$ cat src/rtl/nw_pkg.sv
// Shared definitions for the Needleman-Wunsch score datapath:
// traceback direction codes, controller states and the score sentinel.
package nw_pkg;

  localparam logic [1:0] DIR_NONE = 2'b00;
  localparam logic [1:0] DIR_DIAG = 2'b01;
  localparam logic [1:0] DIR_UP   = 2'b10;
  localparam logic [1:0] DIR_LEFT = 2'b11;

  typedef enum logic [2:0] {
    ST_IDLE,
    ST_ISSUE,
    ST_WAIT,
    ST_NEXT,
    ST_DONE
  } state_t;

  // Most negative two's-complement value of a w-bit score; take the low w bits.
  function automatic logic [31:0] SCORE_MIN(input int w);
    logic [31:0] allOnes;
    allOnes = '1;
    return allOnes << (w - 1);
  endfunction

endpackage

$ cat src/rtl/read_pace_counter.sv
// Paces a single-port RAM read: counts READ_WAIT enabled cycles after a clear
// and flags the final one with last.
module read_pace_counter #(
  parameter int READ_WAIT = 3
) (
  input  logic clk,
  input  logic rst_n,
  input  logic clear,
  input  logic en,
  output logic last
);

  localparam int CW = (READ_WAIT > 1) ? $clog2(READ_WAIT) : 1;
  localparam logic [CW-1:0] LAST_CNT = CW'(READ_WAIT - 1);

  logic [CW-1:0] r_count;

  always_ff @(posedge clk or negedge rst_n) begin
    if (!rst_n) begin
      r_count <= '0;
    end else if (clear) begin
      r_count <= '0;
    end else if (en && (r_count != LAST_CNT)) begin
      r_count <= r_count + 1'b1;
    end
  end

  assign last = en && (r_count == LAST_CNT);

endmodule

$ cat src/rtl/score_ram_reader.sv
// Traceback-side score RAM reader: fetches diag/up/left neighbour scores of a cell.
// Define SCORE_RAM_READER_DIR_EN to also produce the winning traceback direction.
module score_ram_reader
  import nw_pkg::*;
#(
  parameter int N         = 8,
  parameter int SCORE_W   = 8,
  parameter int IDX_W     = $clog2(N + 1),
  parameter int ADDR_W    = $clog2((N + 1) * (N + 1)),
  parameter int READ_WAIT = 3
) (
  input  logic               clk,
  input  logic               rst_n,
  input  logic               start,
  input  logic [IDX_W-1:0]   i,
  input  logic [IDX_W-1:0]   j,
  output logic               ram_rd_en,
  output logic [ADDR_W-1:0]  ram_addr,
  input  logic [SCORE_W-1:0] ram_rd_data,
  output logic               busy,
  output logic               done,
  output logic [SCORE_W-1:0] score_diag,
  output logic [SCORE_W-1:0] score_up,
  output logic [SCORE_W-1:0] score_left,
  output logic [1:0]         dir
);

  localparam logic [31:0]        MIN32    = SCORE_MIN(SCORE_W);
  localparam logic [SCORE_W-1:0] SENTINEL = MIN32[SCORE_W-1:0];
  localparam logic [ADDR_W-1:0]  ROW_LEN  = ADDR_W'(N + 1);

  state_t             r_state, w_nextState;
  logic [IDX_W-1:0]   r_i, r_j;
  logic [1:0]         r_k, w_nextK;
  logic [SCORE_W-1:0] r_diag, r_up, r_left;
  logic [SCORE_W-1:0] w_nDiag, w_nUp, w_nLeft, w_loadVal;
  logic [IDX_W-1:0]   w_row, w_col;
  logic [ADDR_W-1:0]  w_addr;
  logic               w_inRange, w_load, w_advance, w_last, w_finish;

  // Neighbour k: 0 = (i-1, j-1), 1 = (i-1, j), 2 = (i, j-1).
  always_comb begin
    w_inRange = 1'b0;
    w_row     = r_i;
    w_col     = r_j;
    case (r_k)
      2'd0: begin
        w_inRange = (r_i != '0) && (r_j != '0);
        w_row     = r_i - 1'b1;
        w_col     = r_j - 1'b1;
      end
      2'd1: begin
        w_inRange = (r_i != '0);
        w_row     = r_i - 1'b1;
      end
      default: begin
        w_inRange = (r_j != '0);
        w_col     = r_j - 1'b1;
      end
    endcase
  end

  assign w_addr = ADDR_W'(w_row) * ROW_LEN + ADDR_W'(w_col);

  read_pace_counter #(
    .READ_WAIT(READ_WAIT)
  ) u_pace (
    .clk  (clk),
    .rst_n(rst_n),
    .clear(r_state == ST_ISSUE),
    .en   (r_state == ST_WAIT),
    .last (w_last)
  );

  // NEXT never occupies a cycle: a finished or skipped fetch advances k directly.
  always_comb begin
    w_nextState = r_state;
    w_nextK     = r_k;
    w_load      = 1'b0;
    w_loadVal   = ram_rd_data;
    w_advance   = 1'b0;
    w_finish    = 1'b0;
    case (r_state)
      ST_IDLE: begin
        if (start) begin
          w_nextState = ST_ISSUE;
          w_nextK     = 2'd0;
        end
      end
      ST_ISSUE: begin
        if (w_inRange) begin
          w_nextState = ST_WAIT;
        end else begin
          w_load    = 1'b1;
          w_loadVal = SENTINEL;
          w_advance = 1'b1;
        end
      end
      ST_WAIT: begin
        if (w_last) begin
          w_load    = 1'b1;
          w_advance = 1'b1;
        end
      end
      ST_DONE: w_nextState = ST_IDLE;
      default: w_nextState = ST_IDLE;
    endcase
    if (w_advance) begin
      if (r_k != 2'd2) begin
        w_nextK     = r_k + 2'd1;
        w_nextState = ST_ISSUE;
      end else begin
        w_nextState = ST_DONE;
        w_finish    = 1'b1;
      end
    end
  end

  assign w_nDiag = (w_load && (r_k == 2'd0)) ? w_loadVal : r_diag;
  assign w_nUp   = (w_load && (r_k == 2'd1)) ? w_loadVal : r_up;
  assign w_nLeft = (w_load && (r_k == 2'd2)) ? w_loadVal : r_left;

  always_ff @(posedge clk or negedge rst_n) begin
    if (!rst_n) begin
      r_state <= ST_IDLE;
      r_i     <= '0;
      r_j     <= '0;
      r_k     <= '0;
      r_diag  <= '0;
      r_up    <= '0;
      r_left  <= '0;
    end else begin
      r_state <= w_nextState;
      r_k     <= w_nextK;
      r_diag  <= w_nDiag;
      r_up    <= w_nUp;
      r_left  <= w_nLeft;
      if ((r_state == ST_IDLE) && start) begin
        r_i <= i;
        r_j <= j;
      end
    end
  end

`ifdef SCORE_RAM_READER_DIR_EN
  logic [1:0] r_dir, w_dir;
  logic       w_vDiag, w_vUp, w_vLeft;

  // Only in-range neighbours compete; ties resolve diag > up > left.
  always_comb begin
    w_vDiag = (r_i != '0) && (r_j != '0);
    w_vUp   = (r_i != '0);
    w_vLeft = (r_j != '0);
    w_dir   = DIR_NONE;
    if (w_vDiag && (!w_vUp || ($signed(w_nDiag) >= $signed(w_nUp)))
                && (!w_vLeft || ($signed(w_nDiag) >= $signed(w_nLeft)))) begin
      w_dir = DIR_DIAG;
    end else if (w_vUp && (!w_vLeft || ($signed(w_nUp) >= $signed(w_nLeft)))) begin
      w_dir = DIR_UP;
    end else if (w_vLeft) begin
      w_dir = DIR_LEFT;
    end
  end

  always_ff @(posedge clk or negedge rst_n) begin
    if (!rst_n) begin
      r_dir <= DIR_NONE;
    end else if (w_finish) begin
      r_dir <= w_dir;
    end
  end

  assign dir = r_dir;
`else
  assign dir = DIR_NONE;
`endif

  assign busy       = (r_state != ST_IDLE);
  assign done       = (r_state == ST_DONE);
  assign ram_rd_en  = (r_state == ST_ISSUE) && w_inRange;
  assign ram_addr   = (ram_rd_en || (r_state == ST_WAIT)) ? w_addr : '0;
  assign score_diag = r_diag;
  assign score_up   = r_up;
  assign score_left = r_left;

endmodule
$ cat config.mk
export PLATFORM = asap7
export DESIGN_NAME = score_ram_reader
export DESIGN_NICKNAME = d
export VERILOG_FILES = /design/src/rtl/nw_pkg.sv /design/src/rtl/read_pace_counter.sv /design/src/rtl/score_ram_reader.sv
export SDC_FILE = /design/constraint.sdc
export NUM_CORES = 1
export LEC_CHECK = 0
export BUFFER_PORTS_ARGS = -buffer_cell BUFx2_ASAP7_75t_R
export CELL_PAD_IN_SITES_DETAIL_PLACEMENT = 1
export CELL_PAD_IN_SITES_GLOBAL_PLACEMENT = 1
export CORE_ASPECT_RATIO = 0.8
export CORE_MARGIN = 2.5
export CORE_UTILIZATION = 44
export CORNER = TC
export CTS_CLUSTER_DIAMETER = 20
export DETAILED_ROUTE_END_ITERATION = 7
export MAX_ROUTING_LAYER = M5
export PLACE_DENSITY = 0.9
export SYNTH_ARGS = -nofsm -noshare
export SYNTH_HDL_FRONTEND = slang
export SYNTH_HIERARCHICAL = 1
export SYNTH_MINIMUM_KEEP_SIZE = 0
export SYNTH_SLANG_ARGS = --single-unit
$ cat constraint.sdc
# times in ps, capacitances in fF
create_clock -name clk -period 520 [get_ports clk]
set_input_delay 104 -clock clk [delete_from_list [all_inputs] [get_ports clk]]
set_output_delay 104 -clock clk [all_outputs]
set_load 1 [all_outputs]
# Word-level counts from Yosys, hierarchy flattened
# Cells that the tools add are included.
[word_totals] wordCells=62 reg_bits=39 input_bits=19
[op_classes] n_addsub=5 mul=1 n_reduce_logical=17 mux=20 eq_ne=11
[ops] op="2-to-1 mux 8 bit" n=2
[ops] op="2-to-1 mux 2 bit" n=6
[ops] op="2-to-1 mux 3 bit" n=4
[ops] op="case mux 3 bit (3 select lines)" n=1
[ops] op="logical AND 1 bit" n=8
[ops] op="2-to-1 mux 4 bit" n=2
[ops] op="nonzero test 4 bit" n=2
[ops] op="subtractor 4 x 1 -> 4 bit (second input constant)" n=2
[ops] op="adder 7 x 4 -> 7 bit" n=1
[ops] op="multiplier 4 x 4 -> 7 bit (second input constant)" n=1
[ops] op="2-to-1 mux 7 bit" n=1
[ops] op="!= test 2 bit (second input constant)" n=3
[ops] op="!= test 3 bit (second input constant)" n=2
[ops] op="adder 2 x 1 -> 2 bit (second input constant)" n=2
[ops] op="equality test 2 bit (second input constant)" n=2
[ops] op="case mux 1 bit (2 select lines)" n=2
[ops] op="equality test 3 x 1 -> 1 bit (second input constant)" n=1
[ops] op="equality test 3 x 2 -> 1 bit (second input constant)" n=1
[ops] op="equality test 3 bit (second input constant)" n=1
[ops] op="logical NOT 3 bit" n=1
[ops] op="AND reduction 3 bit" n=1
[ops] op="nonzero test 3 bit" n=1
[ops] op="equality test 2 x 1 -> 1 bit (second input constant)" n=1
[ops] op="logical NOT 2 bit" n=1
[ops] op="4 further kinds" n=5

# Logic depth before layout (Yosys ltp)
# Gate-level depths: netlist of run 1.
[depth] ltp_word=7 depth_mapped=12 ltp_nobuf=11

# Hierarchy
# The synthesis of run 1 kept the hierarchy.
[modules_own_cells] mod="score_ram_reader" n_inst=1 area_per_inst_um2=34.394 cells_each=255 seq_area_each_um2=14.026
[modules_own_cells] mod="read_pace_counter" n_inst=1 area_per_inst_um2=1.618 cells_each=13 seq_area_each_um2=0.758

# Least setup slack after synthesis of run 1
# OpenSTA, ideal clock, no wires.
[synth_timing] path_type="register to output" from="register r_k[1]" to="output ram_addr[6]" required_ps=416.0 path_buffers=1 path_stages_with_launch=12 arrival_time_ps=389.9 path_slack_ps=26.1 cell_sequence="DFFASRHQNx1 -> BUFx3 -> AND2x2 -> OR3x1 -> XOR2x2 -> XOR2x2 -> FAx1 -> FAx1 -> INVx1 -> OR5x1 -> AO22x1 -> AO21x1"
[synth_between] elab_chain_len=6 elab_cells_between_ends=11 classes_between="add/sub (1); mul (1); eq/ne (1); mux (4); reduce/logical (4)"
[synth_rtl] item="start: declaration" line_no="score_ram_reader.sv:34" text="logic [1:0] r_k, w_nextK;"
[synth_rtl] item="start signal: assignment" line_no="score_ram_reader.sv:134" text="r_k <= w_nextK;"
[synth_rtl] item="equality test 2 x 1 -> 1 bit or logical NOT 2 bit (tied branches)" line_no="score_ram_reader.sv:46" text="case (r_k)"
[synth_rtl] item="OR reduction 2 bit (no source line)"
[synth_rtl] item="2-to-1 mux 4 bit"
[synth_rtl] item="multiplier 4 x 4 -> 7 bit" line_no="score_ram_reader.sv:63" text="assign w_addr = ADDR_W'(w_row) * ROW_LEN + ADDR_W'(w_col);"
[synth_rtl] item="adder 7 x 4 -> 7 bit" line_no="score_ram_reader.sv:63"
[synth_rtl] item="2-to-1 mux 7 bit (*)" line_no="score_ram_reader.sv:181" text="assign ram_addr = (ram_rd_en || (r_state == ST_WAIT)) ? w_addr : '0;"
[synth_rtl] item="end: declaration" line_no="score_ram_reader.sv:18" text="output logic [ADDR_W-1:0] ram_addr,"
# Every way passes the cells marked *; elsewhere a longest branch is shown, timed or not.

# Worst setup path in the final report of run 1
# Same ends and word-level chain as after synthesis.

==> results of run 1 <==
stage by stage:
stage	worst slack [ps]	power, µW	instances	utilization
after CTS	-40.6	684	425	0.561
after detailed placement	21.6	609	406	0.538
after global placement	28.8	602	406	0.538
final	-31.9	697	429	0.567
after global routing	-46.4	729	429	0.567
after floorplan	26.1	520	306	-
per-layer routing:
metal,vias up,share of wire,global-route usage
M2,1510,0.39,0.120
M5,0,0.068,0.0237
M3,159,0.43,0.0936
M6,0,0,-
M1,1047,-,-
M4,49,0.11,0.0247
M7,-,0,-
cell usage in the layout, fill, tap and decap left out, types with 2 or more instances in the layout:
cell type | netlist | routed
XNOR2x2 | 9 | 9
NAND2x2 | 3 | 3
XOR2x2 | 3 | 3
AND3x1 | 8 | 8
OR2x2 | 2 | 2
NOR2x1 | 10 | 9
INVx2 | 1 | 5
OA211x2 | 4 | 4
FAx1 | 3 | 3
INVx1 | 44 | 40
NAND2x1 | 9 | 9
OA21x2 | 9 | 9
AND2x2 | 14 | 13
AO21x2 | 22 | 22
TIEHIx1 | 2 | 39
TIELOx1 | 1 | 2
AO21x1 | 21 | 21
AO22x1 | 3 | 3
OR3x1 | 5 | 5
BUFx2 | 12 | 54
DFFASRHQNx1 | 39 | 39
AOI211x1 | 3 | 3
OAI21x1 | 2 | 2
AND4x1 | 23 | 23
BUFx3 | 1 | 25
logic make-up after synthesis:
group,count (synthesis),share of synthesized area
xor gates and xnor gates,12,0.0534
AOI/OAI and AO/OA,69,0.204
buffers and inverters,63,0.100
DFF,39,0.411
adders and majority gates,4,0.0206
other,3,0.00364
and+or+nand+nor,78,0.207
registers in the layout, indices dropped and copies added, names as in the netlist:
signal	count
u_pace/r_count	2
r_j	4
r_i	4
score_up	8
score_diag	8
r_state	3
r_k	2
score_left	8
where the power goes:
group	switching [µW]	total [µW]	internal (µW)	leakage (µW)
clock	32.3	52.2	19.9	0.000853
sequential	25.1	154	129	0.00616
combinational	224	490	266	0.0255
worst min path at each step:
stage	to	cells after the start
floorplan	score_diag[0]	2
global placement	score_up[2]	2
detailed placement	score_up[4]	2
CTS	r_j[0]	2
global route	r_j[0]	2
finish	r_j[0]	2
worst max-delay path, stage by stage (launching register included):
cell and delay (ps):
DFFASRHQNx1 73, BUFx6f 26, BUFx3 23, NOR2x2 11, AO21x1 24, XNOR2x2 34, XNOR2x2 39, FAx1 23
INVx1 24, OR5x1 46, AO22x1 29, AO21x1 20, BUFx3 18
area by class of cell:
type | count | area, µm²
flip-flops and latches | 39 | 14.8
well taps | 58 | 1.69
multi-input cells | 163 | 17.6
tie cells | 41 | 1.79
clock buffers | 6 | 0.569
fillers | 590 | 34.1
clock inverters | 2 | 0.175
repair buffers | 75 | 5.90
inverters | 45 | 2.04
timing repair:
action | 4_1_cts | 5_1_grt
setup buffers | 11 | 4
pin swaps | 10 | 9
gates resized for setup | 6 | 3
setup endpoints to repair | 3 | 3
hold buffers | 0 | 0
==> summary.md, run 1 <==
| Metric | Value |
|---|---|
| Status | `finished, violations left` |
| Failing checks | `setup timing` |
| Max-slew violations | `0` |
| CTS max path bufs | `2` |
| Max cap viols | `0` |
| Global router's overall resource usage | `0.0694` |
| Row cnt | `29` |
| Worst-Skew Late Latency | `56 ps` |
| Post-synth top area cell | `DFFASRHQNx1` |
| Pwr dens | `15600 nW/µm²` |
| Worst setup margin | `-31.9 ps` |
| Fin crit period | `552 ps` |
| Pleak | `0.0325 µW` |
| Post-route setup TNS | `-64.2 ps` |
| Final WL | `882 µm` |
| Final ANT Viol Nets | `0` |
| Final instance area | `44.6 µm²` |
| Yosys cell types | `37` |
| Cell count of the worst reg-to-reg path | `8` |
| Avg Cell Area, Syn | `0.134 µm²` |
| CTS buffer count | `5` |
| Antenna Cells | `0` |
| Max Clock Skew | `5.66 ps` |
| Synth Warn # | `33` |
| Via count | `2765` |
| I/O pin total | `55` |
| Share of post-route cells with drive strength above 1 | `0.426` |
| First-pass GRT wire length | `1360 µm` |
| Largest net degree at the start of global routing | `40` |
| Seq cells post-synth | `39` |
| WP data required | `416 ps` |
| Synthesized area | `36.0 µm²` |
| Unrepaired setup endpoints after global routing | `yes` |
| CTS root buffer | `BUFx2` |
| Startpoint Class | `flop` |
| Die width | `15.1 µm` |
| Max_slew headroom | `0.465` |
| Router iterations before antenna repair | `2` |
| Most frequent cell after synthesis | `INVx1` |
| Sequential area share after synthesis | `0.411` |
| Total gr overflow | `0` |
| CTS tree | `done` |
| Hold Path Class | `in -> reg` |
| Final setup fails | `3` |
| RePlAce Congestion | `0.631` |
| CORE AREA | `78.6 µm²` |
| Maximum fanout along the worst path | `7` |
| R2r setup slk | `105 ps` |
| R2R Path End | `score_left[7]` |
| Ys flop type | `DFFASRHQNx1` |
| WL/cell | `2.06 µm` |
| Fmax | `1.81 GHz` |
| Post-Synthesis Cells | `268` |
| M4 wire len | `100 µm` |
| Worst vdd ir | `5730 µV` |
| Die Span Y | `13.1 µm` |
| Clk sinks | `39` |
| Worst Setup EP | `ram_addr[6]` |
| DIE AREA | `198 µm²` |
| RR Startpoint | `r_k[1]` |
| 1st-iter DRT viols | `78` |
| Placed Area | `42.3 µm²` |
| Starting Density | `0.458` |
| Critical path class | `reg -> out` |
| HP Start | `j[0]` |
| Post-synth ARST share | `1.00` |
| Final-stage net count | `392` |
| CTS H-tree lvls | `2` |
| Worst-margin pin slew | `171 ps` |
| Vias in the first global route | `2585` |
| Critical Path AT | `448 ps` |
| Area delta synth->final | `23.7%` |
| Part of the cycle the worst path needs | `1.06` |
| Synth top area share | `0.411` |
| Critical Path Source | `r_k[1]` |
| Final hold slack | `61.2 ps` |
| M2 WL | `343 µm` |
| WL M3 | `378 µm` |
| CTS clk-pin slew, worst paths | `38 ps` |
| Drt drc | `0` |
| Crit end category | `output pin` |
| Port bufs | `52` |
| Synth area leaders | `DFFASRHQNx1 (41%), AND4x1 (6.5%), AO21x2 (6.2%)` |
| Vias per cell | `6.45` |
| Most common library cells after synthesis | `INVx1 (44), DFFASRHQNx1 (39), AND4x1 (23)` |
| Count of final hold-check violations | `0` |
| Dpl hpwl | `666 µm` |
Note: power is estimated with default switching activity, not from simulation.
==> run 2: changes to the inputs <==
- CAP_MARGIN: unset -> 20
- PLACE_DENSITY: 0.9 -> 0.79
==> run 2 against run 1 <==
Effect of this change: the flow still finishes with violations (setup timing); sequential share of layout area shrank 0.054 points; power shrank 0.16%; clock skew grew 0.15 ps; global-route usage is essentially flat; largest cell class unchanged; largest power group unchanged.
==> summary.md, run 2 (synthesized netlist as in run 1, its figures left out) <==
| Metric | Value |
|---|---|
| Status | `finished, violations left` |
| Most frequent cells in the layout | `BUFx2 (54), INVx1 (41), DFFASRHQNx1 (39), TIEHIx1 (39), BUFx3 (26)` |
| Area delta synth->final | `23.9%` |
| Placed Area | `42.2 µm²` |
| Critical Path AT | `450 ps` |
| CTS root buffer | `BUFx2` |
| Final WL | `876 µm` |
| RePlAce Congestion | `0.623` |
| Core Util, Final | `0.567` |
| Part of the cycle the worst path needs | `1.07` |
| Global router's overall resource usage | `0.0691` |
| Post-route setup TNS | `-69.8 ps` |
| Worst Setup EP | `ram_addr[6]` |
| Row cnt | `29` |
| Maximum fanout along the worst path | `5` |
| Pwr dens | `15600 nW/µm²` |
| Largest net degree at the start of global routing | `40` |
| CTS buffer count | `5` |
| Antenna Cells | `0` |
| Hold Path Class | `in -> reg` |
| Max-slew violations | `0` |
| CTS H-tree lvls | `2` |
| R2r setup slk | `89 ps` |
| Worst setup margin | `-34.2 ps` |
| Switch share | `0.403` |
| 1st-iter DRT viols | `85` |
| Worst-Skew Late Latency | `55 ps` |
| R2R Path End | `score_left[7]` |
| Setup WS pre-CTS | `20.6 ps` |
| Crit end category | `output pin` |
| First-pass GRT wire length | `1360 µm` |
| Vias in the first global route | `2629` |
| Critical path class | `reg -> out` |
| Worst-margin pin slew | `178 ps` |
| Total gr overflow | `0` |
| Final setup fails | `3` |
| Max cap viols | `0` |
| Critical Path Source | `r_i[1]` |
| Clk sinks | `39` |
| Clk pwr share | `0.077` |
| Unrepaired setup endpoints after global routing | `yes` |
| CTS clk-pin slew, worst paths | `37 ps` |
| Switch Pwr | `280 µW` |
| CTS tree | `done` |
| CTS max path bufs | `2` |
| Internal power | `415 µW` |
| M4 wire len | `82 µm` |
| Port bufs | `52` |
| Die Span Y | `13.1 µm` |
| Combinational power share | `0.701` |
| Startpoint Class | `flop` |
| Share of post-route cells with drive strength above 1 | `0.422` |
| Pleak | `0.0326 µW` |
| Vias per cell | `6.40` |
| DIE AREA | `198 µm²` |
| RR Startpoint | `r_i[1]` |
| Cell count of the worst reg-to-reg path | `8` |
| Dpl hpwl | `673 µm` |
| Max Clock Skew | `5.82 ps` |
| HP Start | `i[3]` |
| WP data required | `416 ps` |
| M2 WL | `352 µm` |
| I/O pin total | `55` |
| Drt drc | `0` |
| Final ANT Viol Nets | `0` |
| Sequential group share of total power | `0.222` |
| Fin crit period | `554 ps` |
| CORE AREA | `78.6 µm²` |
| Via count | `2752` |
| Worst vdd ir | `5040 µV` |
| Max_slew headroom | `0.444` |
| WL/cell | `2.04 µm` |
| Router iterations before antenna repair | `3` |
| Failing checks | `setup timing` |
| Starting Density | `0.458` |
| Die width | `15.1 µm` |
| Most common cell after layout, fill and taps aside | `BUFx2` |
| Count of final hold-check violations | `0` |
| Hold-fix buffers, CTS | `0` |
| WL M3 | `395 µm` |
| Fmax | `1.80 GHz` |
| Final hold slack | `62.4 ps` |
| Final instance area | `44.6 µm²` |
| Final-stage net count | `393` |
[run 2: worst min path at each step]
stage,end,slack [ps],cells after the start
5_1_grt,r_i[3],60,2
2_1_floorplan,score_diag[0],75,2
4_1_cts,r_i[0],61,2
3_5_place_dp,score_left[3],73,2
6_report,r_i[3],62,2
3_3_place_gp,score_left[2],72,2
[run 2: routing by layer]
metal	track usage	up-vias	part of all wire
M1	-	1049	-
M2	0.118	1526	0.40
M3	0.100	136	0.45
M4	0.0236	41	0.094
M5	0.0175	0	0.053
M6	-	0	0
M7	-	-	0
[run 2: power by group through the flow]
stage	combinational, µW	sequential (µW)	clock [µW]
4_1_cts	475	154	54.4
2_1_floorplan	370	150	0
6_report	488	154	53.6
5_1_grt	514	156	56.4
3_5_place_dp	453	157	0
3_3_place_gp	448	156	0
[run 2: what timing repair did]
| action | CTS | global route |
|---|---|---|
| setup buffers | 8 | 8 |
| setup endpoints to repair | 3 | 3 |
| gates resized for setup | 7 | 2 |
| pin swaps | 10 | 10 |
[run 2: critical path, cell delays in order, from the launching register on]
cell and delay, ps:
DFFASRHQNx1 87, BUFx3 34, NAND2x1 15, AO21x1 22, XNOR2x2 42, XNOR2x2 32
FAx1 23, INVx1 24, OR5x1 47, AO22x1 30, AO21x1 21, BUFx3 18
[run 2: metrics by stage]
step / total power (µW) / std cells
global placement: 605 / 406
global route: 727 / 430
floorplan: 520 / 306
CTS: 683 / 422
detailed placement: 611 / 406
finish: 695 / 430
[run 2: layout make-up]
cell class,count,area (µm²)
Inverter,45,2.03
Fill cell,609,34.0
Tap cell,58,1.69
Clock inverter,1,0.0875
Sequential cell,39,14.8
Tie cell,41,1.79
Multi-Input combinational cell,163,17.5
Timing Repair Buffer,76,5.99
Clock buffer,7,0.714
==> run 3: changes to the inputs <==
- RECOVER_POWER: unset -> 100
==> run 3 against run 2 <==
Effect of this change: the flow still finishes with violations (setup timing); via count is 0.36% lower; core utilization shrank 0.093 points; highest routed layer unchanged; critical path depth did not move; setup slack gained 0.61 ps; flip-flop and latch count unchanged; power decreased by 0.15%; register-to-register slack got worse by 61 ps; global-route usage unchanged; final cell count did not move; maximum frequency is 0.11% higher; die area stayed put; routed wire length fell by 0.23%.
==> summary.md, run 3 (synthesized netlist as in run 1, its figures left out) <==
| Metric | Value |
|---|---|
| Status | `finished, violations left` |
| Failing checks | `setup timing` |
| Final instance area | `44.6 µm²` |
| CORE AREA | `78.6 µm²` |
| DIE AREA | `198 µm²` |
| Starting Density | `0.458` |
| Largest net degree at the start of global routing | `40` |
| Most common cell after layout, fill and taps aside | `BUFx2` |
| Area delta synth->final | `23.7%` |
| WP data required | `416 ps` |
| Die Span Y | `13.1 µm` |
| Fillers | `608` |
| Crit end category | `output pin` |
| Dpl hpwl | `673 µm` |
| Vias per cell | `6.38` |
| Total power | `694 µW` |
| CTS buffer count | `5` |
| Count of final hold-check violations | `0` |
| HP Start | `i[3]` |
| Max cap viols | `0` |
| Die width | `15.1 µm` |
| WL M3 | `395 µm` |
| Vias in the first global route | `2629` |
| Pwr dens | `15600 nW/µm²` |
| Maximum fanout along the worst path | `5` |
| Final WL | `874 µm` |
| Final setup fails | `3` |
| Startpoint Class | `flop` |
| First-pass GRT wire length | `1360 µm` |
| Max_slew headroom | `0.248` |
| Unrepaired setup endpoints after global routing | `yes` |
| RR Startpoint | `r_i[1]` |
| I/O pin total | `55` |
| Worst setup margin | `-33.6 ps` |
| Final ANT Viol Nets | `0` |
| CTS clk-pin slew, worst paths | `36 ps` |
| CTS root buffer | `BUFx2` |
| CTS max path bufs | `2` |
| Max Clock Skew | `5.99 ps` |
| Critical Path Source | `r_i[1]` |
| Max incr delay on CP | `86 ps` |
| CTS H-tree lvls | `2` |
| Fin crit period | `554 ps` |
| Via count | `2742` |
| Row cnt | `29` |
| M4 wire len | `80 µm` |
| Critical path class | `reg -> out` |
| Share of post-route cells with drive strength above 1 | `0.417` |
| Placed Area | `42.2 µm²` |
| Part of the cycle the worst path needs | `1.06` |
| Hold Path Class | `in -> reg` |
| Drt drc | `0` |
| Final-stage net count | `393` |
| M2 WL | `351 µm` |
| Worst-margin pin slew | `241 ps` |
| Final non-filler cell total | `430` |
| WL/cell | `2.03 µm` |
| CP cell instances | `BUFx3 > NAND2x1 > AO21x1 > XNOR2x2 > XNOR2x2 > FAx1 > INVx1 > OR5x1 > AO22x1 > AO21x1 > BUFx3` |
| Worst-Skew Late Latency | `55 ps` |
| Max-slew violations | `0` |
| Router iterations before antenna repair | `3` |
| Total gr overflow | `0` |
| Critical Path AT | `450 ps` |
| Antenna Cells | `0` |
| Global router's overall resource usage | `0.0691` |
| Worst vdd ir | `5040 µV` |
| Slowest stage cell on the critical path | `DFFASRHQNx1` |
| CTS tree | `done` |
| Most frequent cells in the layout | `BUFx2 (54), INVx1 (41), DFFASRHQNx1 (39), TIEHIx1 (39), BUFx3 (26)` |
| RePlAce Congestion | `0.623` |
| Setup WS pre-CTS | `20.6 ps` |
| DP Cell Count | `406` |
| Fmax | `1.81 GHz` |
| Hold-fix buffers, CTS | `0` |
| Port bufs | `52` |
| Pleak | `0.0325 µW` |
| 1st-iter DRT viols | `69` |
| Clk sinks | `39` |
-- run 3: layout make-up --
cell class | instances | area, µm² | area share
Clock buffer | 7 | 0.714 | 0.0160
Clock inverter | 1 | 0.0875 | 0.00196
Inverter | 45 | 2.03 | 0.0455
Multi-Input combinational cell | 163 | 17.5 | 0.392
Sequential cell | 39 | 14.8 | 0.332
Tap cell | 58 | 1.69 | 0.0380
Tie cell | 41 | 1.79 | 0.0402
Timing Repair Buffer | 76 | 5.99 | 0.134
-- run 3: worst max-delay path: cells and delay by family, from the launching register on --
| kind | cells | cell delay (ps) |
|---|---|---|
| AOI/OAI and AO/OA | 3 | 72 |
| xor gates and xnor gates | 2 | 74 |
| adders and majority gates | 1 | 23 |
| buffers and inverters | 3 | 76 |
| DFF | 1 | 86 |
| and+or+nand+nor | 2 | 62 |
-- run 3: where the power goes --
part	internal [µW]	leakage (µW)	switching, µW
sequential	129	0.00616	25.5
combinational	263	0.0254	224
clock	23.6	0.000921	30.1
total	415	0.0325	279
-- run 3: routing by layer --
metal  GRT usage  share of wire  up-vias
M7             -              0        -
M6             -              0        0
M5        0.0175          0.053        0
M4        0.0236          0.092       41
M3         0.100           0.45      130
M2         0.118           0.40     1522
M1             -              -     1049
-- run 3: path summary, 6_finish.rpt --
kind	end	slack (ps)	cells after the start
worst max register to register	score_left[7]	28	8
max in group asynchronous	r_k[1]	405	1
worst min-delay path	r_i[3]	63	2
worst max-delay path	ram_addr[6]	-34	11
worst min register to register	score_left[2]	70	2
min in group asynchronous	score_left[5]	71	1
-- run 3: timing repair --
item,CTS,global route
pin swaps,10,10
gates resized for setup,7,2
setup buffers,8,8
setup endpoints to repair,3,3
-- run 3: stage by stage --
step | utilization | hold slack [ps] | TNS (ps)
6_report | 0.567 | 63.0 | -68.1
5_1_grt | 0.567 | 60.4 | -115
4_1_cts | 0.558 | 61.1 | -93.0
3_5_place_dp | 0.537 | 72.8 | 0
3_3_place_gp | 0.537 | 72.2 | 0
2_1_floorplan | - | 74.8 | 0
